===== src/rtl/dma_pkg.sv =====
// Types and CNT register field positions for the DMA channel.
// Pure definitions; no logic, no latency.
// Backpressure: not applicable.
package dma_pkg;

  typedef enum logic [2:0] {
    IDLE  = 3'd0,
    ARMED = 3'd1,
    REQ   = 3'd2,
    READ  = 3'd3,
    WRITE = 3'd4,
    DONE  = 3'd5
  } dma_state_t;

  typedef enum logic [1:0] {
    AC_INC        = 2'd0,
    AC_DEC        = 2'd1,
    AC_FIXED      = 2'd2,
    AC_INC_RELOAD = 2'd3
  } dma_addr_ctl_t;

  typedef enum logic [1:0] {
    TM_IMM     = 2'd0,
    TM_VBLANK  = 2'd1,
    TM_HBLANK  = 2'd2,
    TM_SPECIAL = 2'd3
  } dma_timing_t;

  // CPU register select codes
  localparam logic [1:0] CFG_SAD = 2'd0;
  localparam logic [1:0] CFG_DAD = 2'd1;
  localparam logic [1:0] CFG_CNT = 2'd2;

  // CNT bit positions
  localparam int CNT_DCTL_LO   = 21;
  localparam int CNT_DCTL_HI   = 22;
  localparam int CNT_SCTL_LO   = 23;
  localparam int CNT_SCTL_HI   = 24;
  localparam int CNT_REPEAT    = 25;
  localparam int CNT_SIZE      = 26;
  localparam int CNT_TIMING_LO = 28;
  localparam int CNT_TIMING_HI = 29;
  localparam int CNT_IRQ_EN    = 30;
  localparam int CNT_ENABLE    = 31;

endpackage


===== src/rtl/mmu_types_pkg.sv =====
// Shared transaction types for every master that talks to the MMU router.
// Pure type definitions; no logic, no latency.
// Backpressure: not applicable.
package mmu_types_pkg;

  typedef enum logic [1:0] {
    TK_CPU_FETCH = 2'd0,
    TK_CPU_DATA  = 2'd1,
    TK_PPU       = 2'd2,
    TK_DMA       = 2'd3
  } transaction_kind_t;

endpackage


===== src/rtl/bus_if.sv =====
// Bus between a master (CPU/DMA) and the MMU router.
// Read data is combinational: valid in the same cycle read_en is high.
// Backpressure: none on the bus itself; access is gated by an external arbiter.
interface Bus_if;
  import mmu_types_pkg::*;

  logic [31:0]       addr;
  logic [31:0]       wdata;
  logic [31:0]       rdata;
  logic              read_en;
  logic              write_en;
  transaction_kind_t kind;

  modport Master_side (output addr, output wdata, output read_en, output write_en,
                       output kind, input rdata);
  modport Slave_side  (input addr, input wdata, input read_en, input write_en,
                       input kind, output rdata);
endinterface


===== src/rtl/dma_addr_step.sv =====
// Next-address computation for one DMA address counter (+/-2 or +/-4, or hold).
// Latency: purely combinational.
// Backpressure: none.
module dma_addr_step
  import dma_pkg::*;
(
  input  logic [31:0]   i_addr,
  input  dma_addr_ctl_t i_ctl,
  input  logic          i_size,
  output logic [31:0]   o_addr
);

  logic [31:0] w_delta;

  assign w_delta = i_size ? 32'd4 : 32'd2;

  // step the address; arithmetic wraps naturally mod 2**32
  always_comb begin
    o_addr = i_addr;
    case (i_ctl)
      AC_INC, AC_INC_RELOAD: o_addr = i_addr + w_delta;
      AC_DEC:                o_addr = i_addr - w_delta;
      default:               o_addr = i_addr;
    endcase
  end

endmodule


===== src/rtl/dma_channel.sv =====
// One DMA channel: copies COUNT units from SAD to DAD as a bus master, one-cycle irq on completion.
// Latency: first READ two clock edges after the enabling CNT write (imm timing, grant held); 2 cycles/unit.
// Backpressure: bus_gnt is honoured only at unit boundaries; bus_req is held from REQ through the final WRITE.
module dma_channel
  import dma_pkg::*;
  import mmu_types_pkg::*;
#(
  parameter int          COUNT_BITS = 14,
  parameter logic [31:0] SAD_MASK   = 32'h07FF_FFFF,
  parameter logic [31:0] DAD_MASK   = 32'h07FF_FFFF
) (
  input  logic        clk,
  input  logic        rst_n,
  input  logic        cfg_we,
  input  logic [1:0]  cfg_sel,
  input  logic [31:0] cfg_wdata,
  output logic [31:0] cfg_rdata,
  input  logic        vblank_p,
  input  logic        hblank_p,
  input  logic        special_p,
  output logic        bus_req,
  input  logic        bus_gnt,
  Bus_if.Master_side  bus,
  output logic        busy,
  output logic        irq
);

  // count 0 encodes 2**COUNT_BITS units, hence one extra bit
  function automatic logic [COUNT_BITS:0] units(input logic [COUNT_BITS-1:0] c);
    return (c == '0) ? {1'b1, {COUNT_BITS{1'b0}}} : {1'b0, c};
  endfunction

  dma_state_t      r_state, w_next;
  logic [31:0]     r_sad, r_dad, r_cnt;
  logic [31:0]     r_src, r_dst, r_data;
  logic [COUNT_BITS:0] r_rem;

  logic            w_cnt_wr, w_start, w_en_now, w_size, w_trig;
  dma_addr_ctl_t   w_src_raw, w_src_ctl, w_dst_ctl;
  dma_timing_t     w_timing;
  logic [31:0]     w_src_step, w_dst_step, w_src_aligned, w_dst_aligned, w_wdata;
  logic [COUNT_BITS:0] w_rem_dec;

  assign w_cnt_wr  = cfg_we && (cfg_sel == CFG_CNT);
  assign w_start   = w_cnt_wr && cfg_wdata[CNT_ENABLE] && !r_cnt[CNT_ENABLE];
  // an enable-clear written this very cycle must take effect at this edge
  assign w_en_now  = w_cnt_wr ? cfg_wdata[CNT_ENABLE] : r_cnt[CNT_ENABLE];
  assign w_size    = r_cnt[CNT_SIZE];
  assign w_timing  = dma_timing_t'(r_cnt[CNT_TIMING_HI:CNT_TIMING_LO]);
  assign w_dst_ctl = dma_addr_ctl_t'(r_cnt[CNT_DCTL_HI:CNT_DCTL_LO]);
  assign w_src_raw = dma_addr_ctl_t'(r_cnt[CNT_SCTL_HI:CNT_SCTL_LO]);
  // source has no reload mode; code 3 behaves as fixed
  assign w_src_ctl = (w_src_raw == AC_INC_RELOAD) ? AC_FIXED : w_src_raw;
  assign w_rem_dec = r_rem - 1'b1;

  assign w_src_aligned = w_size ? {r_src[31:2], 2'b00} : {r_src[31:1], 1'b0};
  assign w_dst_aligned = w_size ? {r_dst[31:2], 2'b00} : {r_dst[31:1], 1'b0};
  assign w_wdata       = w_size ? r_data : {r_data[15:0], r_data[15:0]};

  assign cfg_rdata = (cfg_sel == CFG_CNT) ? {r_cnt[31:16], 16'h0000} : 32'h0;
  assign busy      = (r_state != IDLE);
  assign bus.kind  = TK_DMA;

  dma_addr_step u_src_step (.i_addr(r_src), .i_ctl(w_src_ctl), .i_size(w_size), .o_addr(w_src_step));
  dma_addr_step u_dst_step (.i_addr(r_dst), .i_ctl(w_dst_ctl), .i_size(w_size), .o_addr(w_dst_step));

  // select the trigger pulse matching the programmed timing mode
  always_comb begin
    w_trig = 1'b0;
    case (w_timing)
      TM_IMM:     w_trig = 1'b1;
      TM_VBLANK:  w_trig = vblank_p;
      TM_HBLANK:  w_trig = hblank_p;
      TM_SPECIAL: w_trig = special_p;
      default:    w_trig = 1'b0;
    endcase
  end

  // state register
  always_ff @(posedge clk or negedge rst_n) begin
    if (!rst_n) r_state <= IDLE;
    else        r_state <= w_next;
  end

  // next-state and bus outputs; outputs are decoded from state so reset clears them at once
  always_comb begin
    w_next       = r_state;
    bus_req      = 1'b0;
    bus.read_en  = 1'b0;
    bus.write_en = 1'b0;
    bus.addr     = 32'h0;
    bus.wdata    = 32'h0;
    irq          = 1'b0;
    case (r_state)
      IDLE:  if (w_start) w_next = ARMED;
      ARMED: begin
        if (!w_en_now)   w_next = IDLE;
        else if (w_trig) w_next = REQ;
      end
      REQ: begin
        bus_req = 1'b1;
        if (!w_en_now)    w_next = IDLE;
        else if (bus_gnt) w_next = READ;
      end
      READ: begin
        bus_req     = 1'b1;
        bus.read_en = 1'b1;
        bus.addr    = w_src_aligned;
        w_next      = WRITE;
      end
      WRITE: begin
        bus_req      = 1'b1;
        bus.write_en = 1'b1;
        bus.addr     = w_dst_aligned;
        bus.wdata    = w_wdata;
        if (!w_en_now)            w_next = IDLE;
        else if (w_rem_dec == '0) w_next = DONE;
        else if (bus_gnt)         w_next = READ;
        else                      w_next = REQ;
      end
      DONE: begin
        irq = r_cnt[CNT_IRQ_EN];
        if (w_en_now && r_cnt[CNT_REPEAT] && (w_timing != TM_IMM)) w_next = ARMED;
        else                                                       w_next = IDLE;
      end
      default: w_next = IDLE;
    endcase
  end

  // CPU registers, live counters and the read-data holding register
  always_ff @(posedge clk or negedge rst_n) begin
    if (!rst_n) begin
      r_sad  <= 32'h0;
      r_dad  <= 32'h0;
      r_cnt  <= 32'h0;
      r_src  <= 32'h0;
      r_dst  <= 32'h0;
      r_data <= 32'h0;
      r_rem  <= '0;
    end else begin
      if (cfg_we) begin
        case (cfg_sel)
          CFG_SAD: r_sad <= cfg_wdata;
          CFG_DAD: r_dad <= cfg_wdata;
          CFG_CNT: r_cnt <= cfg_wdata;
          default: ;
        endcase
      end
      if (r_state == DONE && w_next == IDLE) r_cnt[CNT_ENABLE] <= 1'b0;
      if (r_state == IDLE && w_start) begin
        r_src <= r_sad & SAD_MASK;
        r_dst <= r_dad & DAD_MASK;
        r_rem <= units(cfg_wdata[COUNT_BITS-1:0]);
      end
      if (r_state == READ) begin
        if (w_size) r_data <= bus.rdata;
        else        r_data <= {16'h0000, r_src[1] ? bus.rdata[31:16] : bus.rdata[15:0]};
      end
      if (r_state == WRITE) begin
        r_src <= w_src_step & SAD_MASK;
        r_dst <= w_dst_step & DAD_MASK;
        r_rem <= w_rem_dec;
      end
      if (r_state == DONE && w_next == ARMED) begin
        r_rem <= units(r_cnt[COUNT_BITS-1:0]);
        if (w_dst_ctl == AC_INC_RELOAD) r_dst <= r_dad & DAD_MASK;
      end
    end
  end

endmodule

===== src/flat_wrapper.sv =====
// flat-port wrapper written by rule: the top's interface ports become plain ports
module dma_channel_flat import dma_pkg::*; import mmu_types_pkg::*;
#(
  parameter int          COUNT_BITS = 14,
  parameter logic [31:0] SAD_MASK   = 32'h07FF_FFFF,
  parameter logic [31:0] DAD_MASK   = 32'h07FF_FFFF
)
  (clk, rst_n, cfg_we, cfg_sel, cfg_wdata, cfg_rdata, vblank_p, hblank_p, special_p, bus_req, bus_gnt, busy, irq, bus_addr, bus_wdata, bus_read_en, bus_write_en, bus_kind, bus_rdata);
  Bus_if bus_i ();
  input  logic clk;
  input  logic rst_n;
  input  logic cfg_we;
  input  logic [1:0] cfg_sel;
  input  logic [31:0] cfg_wdata;
  output logic [31:0] cfg_rdata;
  input  logic vblank_p;
  input  logic hblank_p;
  input  logic special_p;
  output logic bus_req;
  input  logic bus_gnt;
  output logic busy;
  output logic irq;
  output wire logic [$bits(bus_i.addr)-1:0] bus_addr;
  output wire logic [$bits(bus_i.wdata)-1:0] bus_wdata;
  output wire logic [$bits(bus_i.read_en)-1:0] bus_read_en;
  output wire logic [$bits(bus_i.write_en)-1:0] bus_write_en;
  output wire logic [$bits(bus_i.kind)-1:0] bus_kind;
  input wire logic [$bits(bus_i.rdata)-1:0] bus_rdata;
  assign bus_addr = bus_i.addr;
  assign bus_wdata = bus_i.wdata;
  assign bus_read_en = bus_i.read_en;
  assign bus_write_en = bus_i.write_en;
  assign bus_kind = bus_i.kind;
  assign bus_i.rdata = bus_rdata;
  dma_channel #(.COUNT_BITS(COUNT_BITS), .SAD_MASK(SAD_MASK), .DAD_MASK(DAD_MASK)) u_core (.clk(clk), .rst_n(rst_n), .cfg_we(cfg_we), .cfg_sel(cfg_sel), .cfg_wdata(cfg_wdata), .cfg_rdata(cfg_rdata), .vblank_p(vblank_p), .hblank_p(hblank_p), .special_p(special_p), .bus_req(bus_req), .bus_gnt(bus_gnt), .bus(bus_i), .busy(busy), .irq(irq));
endmodule

===== config.mk =====
export PLATFORM = ihp-sg13g2
export DESIGN_NAME = dma_channel_flat
export DESIGN_NICKNAME = d
export VERILOG_FILES = /design/src/rtl/dma_pkg.sv /design/src/rtl/mmu_types_pkg.sv /design/src/rtl/bus_if.sv /design/src/rtl/dma_addr_step.sv /design/src/rtl/dma_channel.sv /design/src/flat_wrapper.sv
export SDC_FILE = /design/constraint.sdc
export NUM_CORES = 1
export LEC_CHECK = 0
export ABC_AREA = 0
export BUFFER_PORTS_ARGS = -buffer_cell sg13g2_buf_2
export CORE_MARGIN = 17
export CORE_UTILIZATION = 49
export CTS_BUF_LIST = sg13g2_buf_16
export DETAILED_ROUTE_END_ITERATION = 12
export HOLD_SLACK_MARGIN = 0.1
export PLACE_DENSITY = 0.81
export SLEW_MARGIN = 10
export SYNTH_ARGS = -nofsm -noshare
export SYNTH_HDL_FRONTEND = slang
export SYNTH_SLANG_ARGS = --single-unit
export TNS_END_PERCENT = 30

===== constraint.sdc =====
create_clock -name clk -period 3.95 [get_ports clk]
set_clock_uncertainty 0.2 [all_clocks]
set_input_delay 0.9875 -clock clk [delete_from_list [all_inputs] [get_ports clk]]
set_output_delay 0.9875 -clock clk [all_outputs]
set_load 0.05 [all_outputs]

==> impl_results.md, run 1 <==
- Failing checks: max-fanout violations
- Hold Path Stages: 2
- Crit path time final: 3.21 ns
- CTS sink cnt: 189
- Status: finished with violations
- Post-Syn Instances: 1336
- Placed cell area: 22200 um^2
- VDD IR-drop max: 3.57 mV
- Count of buffers from port buffering: between 150 and 200
- Finish-stage setup viols: 0
- Final Hold Fails: 0
- Top Ports: approximately 180
- GRT overflow: 0
- Arr. time, crit path: 2.02 ns
- Pwr Total: 6.84 mW
- Synth Register Bits: 189
- GP Congestion: between 0.5 and 0.6
- Area contributors post-synth: dfrbpq_1 43%, mux2_1 11%, nor2_1 3.4%
- Metal2 wire length: 22500 um
- WL final: 48800 um
- Top FF cell, synth: dfrbpq_1
- Avg Cell Area, Syn: 15.9 um^2
- Metal4 Resource Use GR: 0.00289
- Share of cells above drive strength 1: 0.142
- Hold path start: u_core.r_dad[5]
- Die Height: 243 um
- Area growth from synthesis to layout: 15.5%
- Die area: 58800 um^2
- Post-route design area: 24600 um^2
- Vias in the first global route: 10600
- Critical Path Max Stage Delay: 0.25 ns
- Worst-Skew Late Latency: 0.29 ns
- Post-Syn Area: 21300 um^2
- Slew @ Worst Pin: 0.818 ns
- Num CTS Buffers: between 40 and 50
- Worst r2r dst: u_core.r_src[16]
- Total GRT Usage: 0.108
- Metal4 WL: 2770 um
- Initial Util: 0.502
- Pin count of the biggest net entering global routing: 17
- Reg-to-reg setup timing slack: ~1.5 ns
- Routed via count: 10700
- Top-area cell type share of the netlist area: 0.435
- Leakage: 1280 nW
- Post-DRT Antenna Nets: 0
- Metal3 Use GR: 0.180
- Worst slack, placed: 1.07 ns
- Fin nets: 1630
- Rows: 54
- Gr busiest metal: Metal2
- DR iter-0 viols: around 930
- Root buf cell: buf_16
- CTS max path bufs: 3
- R2R cell count: 12
- Routed wl Metal3: 23400 um
- Initial antenna violation count: 0
- CP Capture Type: output port
- Tapcells: 0
- Final slew viol count: 0
- CTS tree: built
- Critical Path RT: approximately 2.8 ns
- H-tree depth: 5
- Clock transition at path regs: 0.02 ns
- RSZ-0062 raised after global routing: no
- Residual DRC count: 0
- Number of antenna cells inserted: 0
- Worst Slack Setup Final: 0.739 ns
- Metal2 GRT Util: 0.256
- FF-to-FF Start: u_core.r_state[2]
- First-pass GRT wire length: between 70000 and 80000 um
- Slowest cell on crit path: nand2_1
- Distinct cells, synth: 38
- WL per Instance: 31.3 um
- Max_slew headroom: 0.674
- Post-DP HPWL: around 38000 um
- Hold crit path type: flop to flop
- Sum Neg Setup Slack: 0 ns
- Vias per cell: 6.89
- Cell chain of the critical path: nor2b_2 > nand2_1 > inv_2 > buf_2 > buf_1 > buf_1 > a22oi_1 > inv_1 > buf_2
- Core area: 42400 um^2
- Crit path launch type: flop
- Max-fanout violation count: 1
- Fmax achieved: between 300 and 400 MHz
- Peak fanout along the critical path: 8
- Worst Hold End: u_core.r_dst[5]
- Synth warn: 1
- Chip Width: between 200 and 250 um
- Pwr Density: 278 nW/um^2
- Final worst-path cycle share: 0.813
- Detailed Routing Iterations Pass 1: 5
- Crit Path Class: flop to output port
- Max cap viols: 0
- Post-route non-filler standard cell count: 1558
- # fillers: ~2200
- Dpl cells: 1497
- Seq/Total Area, Yosys: 0.435
- Synth area leader: dfrbpq_1
-- stage by stage --
| step | util | hold slack, ns |
|---|---|---|
| after detailed placement | 0.524 | 0.0651 |
| after floorplan | - | 0.0534 |
| final | 0.580 | 0.101 |
| after global placement | 0.524 | 0.0632 |
| after global routing | 0.580 | 0.112 |
| after CTS | 0.580 | 0.102 |
-- per-layer routing --
| metal | part of all wire | vias up |
|---|---|---|
| Metal1 | - | 5214 |
| Metal3 | 0.48 | 522 |
| Metal5 | 0.0018 | - |
| Metal4 | 0.057 | 17 |
| Metal2 | 0.46 | 4989 |
-- power by group --
part | switching (mW) | internal (mW)
combinational | 0.510 | 0.404
clock | 0.715 | 1.80
sequential | 0.318 | 3.09
-- synthesized netlist by cell type (15+ instances only) --
cell and n:
a21o_1 15, a21oi_1 66, a22oi_1 64, and2_1 57
and3_1 17, buf_1 82, buf_2 34, buf_8 22
dfrbpq_1 189, inv_1 74, mux2_1 130, nand2_1 88
nand2b_1 33, nand3_1 69, nand4_1 26, nor2_1 100
nor3_1 38, nor4_1 30, o21ai_1 80
-- layout by cell type (no fill, tap or decap), drive strengths merged, types with 15 or more instances in the layout --
cell type    n
and2        57
buf        345
a22oi       64
inv         78
nor3        40
nand2b      34
a21o        15
dfrbpq     189
nand3       69
o21ai       80
nor2       102
nand2       88
a21oi       66
tielo       17
nor4        36
nand4       26
mux2       130
and3        17
-- how the worst max path moves through the flow --
stage,startpoint,slack [ns],end
3_5_place_dp,u_core.r_state[2],1.07,bus_addr[17]
4_1_cts,u_core.r_state[2],0.74,bus_addr[17]
2_1_floorplan,cfg_sel[1],1.20,cfg_rdata[21]
3_3_place_gp,cfg_sel[1],1.14,cfg_rdata[17]
5_1_grt,u_core.r_state[2],0.57,bus_addr[17]
6_report,u_core.r_state[2],0.74,bus_addr[17]
-- state kept, by name, indices dropped and copies added, names as in the netlist --
register        flops
u_core.r_data      32
u_core.r_rem       15
u_core.r_src       26
u_core.r_dad       26
u_core.r_dst       31
u_core.r_cnt       30
u_core.r_sad       26
u_core.r_state      3
-- final cells by class --
type / count / area (um^2) / area share
Timing Repair Buffer: 305 / 2590 / 0.105
Tie cell: 19 / 138 / 0.00560
Sequential cell: 189 / 9260 / 0.376
Multi-Input combinational cell: 918 / 9970 / 0.405
Clock buffer: 49 / 2220 / 0.0903
Clock inverter: 3 / 16.3 / 0.000664
Inverter: 75 / 410 / 0.0167
-- worst max-delay path: cells and delay by family (launching register included) --
| family | cells | cell delay, ns |
|---|---|---|
| compound gates | 1 | 0.12 |
| buf+inv | 6 | 0.92 |
| flops | 1 | 0.24 |
| simple gates | 2 | 0.45 |
-- kinds of logic (layout without fill, tap and decap cells) --
kind of cell    after synthesis  in the layout  share of synthesized area
compound gates              238            238                      0.113
xor+xnor                     15             15                     0.0102
buf+inv                     227            432                     0.0970
flops                       189            189                      0.435
mux                         130            130                      0.111
other cells                   2             19                   0.000681
simple gates                535            535                      0.234
-- what timing repair did --
action                     CTS  global route
hold buffers                 9             0
hold endpoints to repair     9             0
setup buffers                0             0
gates resized for setup      0             0
setup endpoints to repair    0             0
Power figures use the tool's default switching activity.
==> inputs of run 2 (changes only) <==
==> constraint.sdc (replaced) <==
create_clock -name clk -period 3.1 [get_ports clk]
set_clock_uncertainty 0.2 [all_clocks]
set_input_delay 0.775 -clock clk [delete_from_list [all_inputs] [get_ports clk]]
set_output_delay 0.775 -clock clk [all_outputs]
set_load 0.05 [all_outputs]
==> run 2 against run 1 <==
  * The flow still finishes with violations (max-fanout violations)
  * Routed wire length grew 0.37%
  * Global-route usage is essentially flat
  * Final cell count grew 0.39%
  * Critical endpoint is now bus_wdata[27]
  * Largest cell class unchanged
  * Largest power group unchanged
  * Highest routed layer unchanged
==> impl_results.md, run 2 (synthesis gave the netlist of run 1 again) <==
- Critical Path RT: 2.12 ns
- Switching Fraction: 0.225
- WL final: 48900 um
- Commonest non-fill, non-tap cell in the layout: dfrbpq_1
- Final worst-path cycle share: 0.903
- Hold path start: u_core.r_dad[4]
- Post-DP HPWL: 38300 um
- Chip Width: between 200 and 250 um
- Die Height: 243 um
- Crit path launch type: flop
- DR iter-0 viols: 854
- Sequential share of power: 0.497
- Count of buffers from port buffering: 156
- Reg-to-reg setup timing slack: 0.79 ns
- FF-to-FF Start: u_core.r_cnt[24]
- Crit Path Class: flop to output port
- CTS sink cnt: between 150 and 200
- Finish-stage setup viols: 0
- Arr. time, crit path: 1.82 ns
- Top Ports: about 180
- Pwr Density: about 350 nW/um^2
- Hold crit path type: flop to flop
- Worst-Skew Late Latency: 0.29 ns
- Pin count of the biggest net entering global routing: 17
- Reg area: 9260 um^2
- Num CTS Buffers: 49
- Total GRT Usage: 0.108
- Most frequent cells in the layout: 189 x dfrbpq_1, 157 x buf_2, 145 x buf_1
- Routed via count: 10700
- Hold Path Stages: 2
- Leakage: 1290 nW
- P_sw: between 1.5 and 2 mW
- Fmax achieved: 357 MHz
- CTS max path bufs: 3
- VDD IR-drop max: 6.29 mV
- Root buf cell: buf_16
- Clock transition at path regs: 0.02 ns
- R2R cell count: 7
- Tapcells: 0
- Largest register FFs: 32
- CP Capture Type: output port
- Max-fanout violation count: 1
- Initial Util: 0.502
- Sum Neg Setup Slack: 0 ns
- Worst Hold End: u_core.r_dst[4]
- Die area: between 50000 and 60000 um^2
- RSZ-0062 raised after global routing: no
- Status: finished with violations
- Vias per cell: 6.86
- Post-DRT Antenna Nets: 0
- Clk pwr share: 0.368
- Final Hold Fails: 0
- # fillers: 2167
- GP Congestion: 0.571
- Max_slew headroom: 0.776
- H-tree depth: 5
- First-pass GRT wire length: 74800 um
- Metal2 wire length: 22500 um
- Vias in the first global route: 10700
- Slew @ Worst Pin: 0.562 ns
- Top Registers: u_core.r_data (32), u_core.r_dst (31), u_core.r_cnt (30)
- Routed wl Metal3: 23800 um
- Multi-input gate area: 9970 um^2
- P_int: 6.74 mW
- Detailed Routing Iterations Pass 1: 5
- Residual DRC count: 0
- Core Util, Final: 0.581
- GRT overflow: 0
- Rows: 54
- Top reg by flops: u_core.r_data
- Initial antenna violation count: 0
- CTS tree: built
- Max cap viols: 0
- Final slew viol count: 0
- Share of cells above drive strength 1: 0.140
- Crit path time final: 2.80 ns
- DR top layer: Metal5
- WL per Instance: about 31 um
- Number of antenna cells inserted: 0
- Worst r2r dst: u_core.r_src[19]
- Metal4 WL: 2600 um
- Post-CTS Setup Inserts: 0
- Fin nets: 1636
- Area growth from synthesis to layout: 15.6%
- Comb power frac: 0.135
- Failing checks: max-fanout violations
- Core area: 42400 um^2
- Peak fanout along the critical path: 8
[run 2: cell count changes in the layout (fill, tap and decap cells not counted)]
cell   change
buf_2      -2
buf_1      +9
buf_4      -1
[run 2: layer usage]
layer,GRT usage,vias up
Metal3,0.185,486
Metal4,0.00363,10
Metal1,-,5235
Metal5,0,-
Metal2,0.251,4997
[run 2: metrics by stage]
step | hold WS [ns] | power [mW] | area (um^2) | worst slack (ns) | std cells
4_1_cts | 0.102 | 8.67 | 24600 | 0.276 | 1564
6_report | 0.0995 | 8.70 | 24600 | 0.300 | 1564
3_5_place_dp | 0.0679 | 5.46 | 22300 | 0.412 | 1503
5_1_grt | 0.115 | 8.96 | 24600 | 0.0999 | 1564
3_3_place_gp | 0.0671 | 5.41 | 22300 | 0.493 | 1503
2_1_floorplan | 0.0534 | 5.24 | 21400 | 0.771 | 1353
[run 2: worst max path at each step]
stage	from	to	slack, ns	cells after the start
floorplan	cfg_sel[1]	cfg_rdata[21]	0.77	4
global placement	cfg_sel[0]	u_core.r_dst[14]	0.49	8
detailed placement	cfg_sel[0]	u_core.r_dst[15]	0.41	8
CTS	u_core.r_state[1]	bus_addr[8]	0.28	8
global route	u_core.r_state[2]	bus_wdata[22]	0.1	8
finish	u_core.r_state[2]	bus_wdata[27]	0.30	8
[run 2: power groups by stage]
stage,combinational (mW),sequential (mW),clock [mW]
5_1_grt,1.28,4.37,3.30
3_5_place_dp,1.13,4.34,0
4_1_cts,1.15,4.32,3.20
6_report,1.17,4.33,3.20
2_1_floorplan,1.14,4.10,0
3_3_place_gp,1.09,4.32,0
[run 2: layout make-up]
| class | count | area share |
|---|---|---|
| repair buffers | 311 | 0.106 |
| clock inverters | 3 | 0.000663 |
| tie cells | 19 | 0.00560 |
| clock buffers | 49 | 0.0902 |
| multi-input cells | 918 | 0.405 |
| inverters | 75 | 0.0166 |
| flip-flops and latches | 189 | 0.376 |
[run 2: critical path, cell delays in order, from the launching register on]
cell      delay, ns
dfrbpq_1       0.24
nor2b_2        0.22
nand2_1        0.11
buf_1          0.17
buf_1          0.17
buf_1          0.19
buf_1          0.17
nor2_1         0.09
buf_2          0.16
[run 2: repair_timing]
action / CTS / global route
endpoints found under the hold margin: 8 / 0
setup endpoints to repair: 0 / 0
resized for setup: 0 / 0
hold buffers: 9 / 0
==> inputs of run 3 (changes only) <==
==> constraint.sdc (replaced) <==
create_clock -name clk -period 2.76 [get_ports clk]
set_clock_uncertainty 0.2 [all_clocks]
set_input_delay 0.69 -clock clk [delete_from_list [all_inputs] [get_ports clk]]
set_output_delay 0.69 -clock clk [all_outputs]
set_load 0.05 [all_outputs]
==> run 3 against run 2 <==
  * The flow still finishes with violations (max-fanout violations)
  * Combinational power grew 13%
  * Sequential share of layout area shrank 0.11 points
  * Power rose by 12%
  * Largest power group unchanged
  * First-iteration DRC count increased by 21%
  * Critical path type unchanged
  * Largest cell class unchanged
==> impl_results.md, run 3 (synthesis gave the netlist of run 1 again) <==
- Num CTS Buffers: 49
- Vias per cell: a little under 7
- Arr. time, crit path: 1.74 ns
- Status: finished with violations
- Routed via count: roughly 11000
- Final Hold Fails: 0
- Max-fanout violation count: 1
- Root buf cell: buf_16
- Worst hold slack: between 0.09 and 0.1 ns
- R2R cell count: 8
- Reg-to-reg setup timing slack: 0.45 ns
- Rows: 54
- Clock transition at path regs: approximately 0.020 ns
- Final slew viol count: 0
- First-pass GRT wire length: 76200 um
- Initial antenna violation count: 0
- WL per Instance: 31.8 um
- Sum Neg Setup Slack: 0 ns
- Crit path launch type: flop
- CP most frequent cell: buf_1
- Pwr Density: 396 nW/um^2
- DR iter-0 viols: 1030
- CTS max path bufs: 3
- Core area: about 42000 um^2
- Finish-stage setup viols: 0
- Fmax achieved: between 300 and 400 MHz
- Cell chain of the critical path: nor2b_2 > nand2_1 > inv_2 > buf_1 > buf_1 > a22oi_1 > inv_1 > buf_2
- Area growth from synthesis to layout: 16.0%
- Slowest cell on crit path: dfrbpq_1
- Top reg by flops: u_core.r_data
- Detailed Routing Iterations Pass 1: 5
- GRT overflow: 0
- Fin nets: 1646
- GP Congestion: 0.564
- Commonest non-fill, non-tap cell in the layout: dfrbpq_1
- CP Capture Type: output port
- Initial Util: 0.502
- Max_slew headroom: 0.781
- Residual DRC count: 0
- Number of antenna cells inserted: 0
- Die Height: 243 um
- Post-DP HPWL: about 39000 um
- WL final: about 50000 um
- Pwr Total: between 9 and 10 mW
- Final worst-path cycle share: 0.953
- FF-to-FF Start: u_core.r_cnt[23]
- Tapcells: 0
- Crit path time final: roughly 2.6 ns
- Count of buffers from port buffering: 156
- Worst Slack Setup Final: 0.130 ns
- Placed cell area: 22300 um^2
- Post-DRT Antenna Nets: 0
- VDD IR-drop max: 5.11 mV
- Critical Path Source: u_core.r_state[2]
- Worst Setup EP: bus_addr[23]
- Most frequent cells in the layout: 189 x dfrbpq_1, 163 x buf_2, 151 x buf_1
- Critical Path RT: ~1.9 ns
- Crit Path Class: flop to output port
- H-tree depth: 5
- Max cap viols: 0
- CTS sink cnt: 189
- Leakage: 1290 nW
- Critical Path Max Stage Delay: 0.23 ns
- Top Ports: ~180
- Share of cells above drive strength 1: 0.144
- Vias in the first global route: 10700
- Peak fanout along the critical path: 8
- Hold Path Stages: 2
- Top Registers: u_core.r_data (32), u_core.r_dst (31), u_core.r_cnt (30)
- Worst slack, placed: 0.338 ns
- Slew @ Worst Pin: 0.549 ns
- Post-CTS Setup Inserts: 0
- Worst r2r dst: u_core.r_src[26]
- Die area: 58800 um^2
- Failing checks: max-fanout violations
- Chip Width: roughly 240 um
- Post-route design area: 24700 um^2
- Hold crit path type: flop to flop
- Worst-Skew Late Latency: 0.29 ns
- Largest register FFs: 32
- CTS tree: built
- Total GRT Usage: 0.111
- RSZ-0062 raised after global routing: no
- Pin count of the biggest net entering global routing: 17
[run 3: through the flow]
stage	cells	utilization
after global routing	1574	0.582
final	1574	0.582
after detailed placement	1515	0.527
after global placement	1515	0.527
after floorplan	1353	-
after CTS	1574	0.582
[run 3: per-layer routing]
metal	track usage	wire length (um)	vias to the layer above
Metal5	0	55	-
Metal4	0.00444	3260	15
Metal3	0.186	23700	538
Metal2	0.259	23000	5044
Metal1	-	-	5267
[run 3: layout make-up]
type	count	area (um^2)
Fill cell	2166	17700
Multi-Input combinational cell	918	9970
Sequential cell	189	9260
Timing Repair Buffer	321	2690
Clock buffer	49	2220
Inverter	75	412
Tie cell	19	138
Clock inverter	3	16.3
[run 3: worst min-delay path by stage]
stage	end	slack, ns	from
after floorplan	u_core.r_dst[27]	0.05	u_core.r_dst[27]
after global placement	u_core.r_dst[30]	0.06	u_core.r_dst[30]
after global routing	u_core.r_sad[10]	0.13	u_core.r_sad[10]
final	u_core.r_dst[1]	0.1	u_core.r_dad[1]
after detailed placement	u_core.r_dst[28]	0.06	u_core.r_dst[28]
after CTS	u_core.r_rem[2]	0.10	u_core.r_cnt[2]
[run 3: repair_timing]
action / CTS / global route
endpoints found under the setup margin: 0 / 15
hold endpoints to repair: 7 / 0
resized for setup: 0 / 5
hold buffers: 7 / 0
[run 3: worst max-delay path, delay by kind of cell (launching register included)]
family          cells  cell delay [ns]
buf+inv             5             0.75
simple gates        2             0.35
flops               1             0.23
compound gates      1             0.13
[run 3: where the power goes]
part | total (mW) | internal (mW) | switching [mW]
Combinational | 1.32 | 0.575 | 0.745
Clock | 3.59 | 2.57 | 1.02
Sequential | 4.86 | 4.42 | 0.441
Total | 9.77 | 7.57 | 2.20
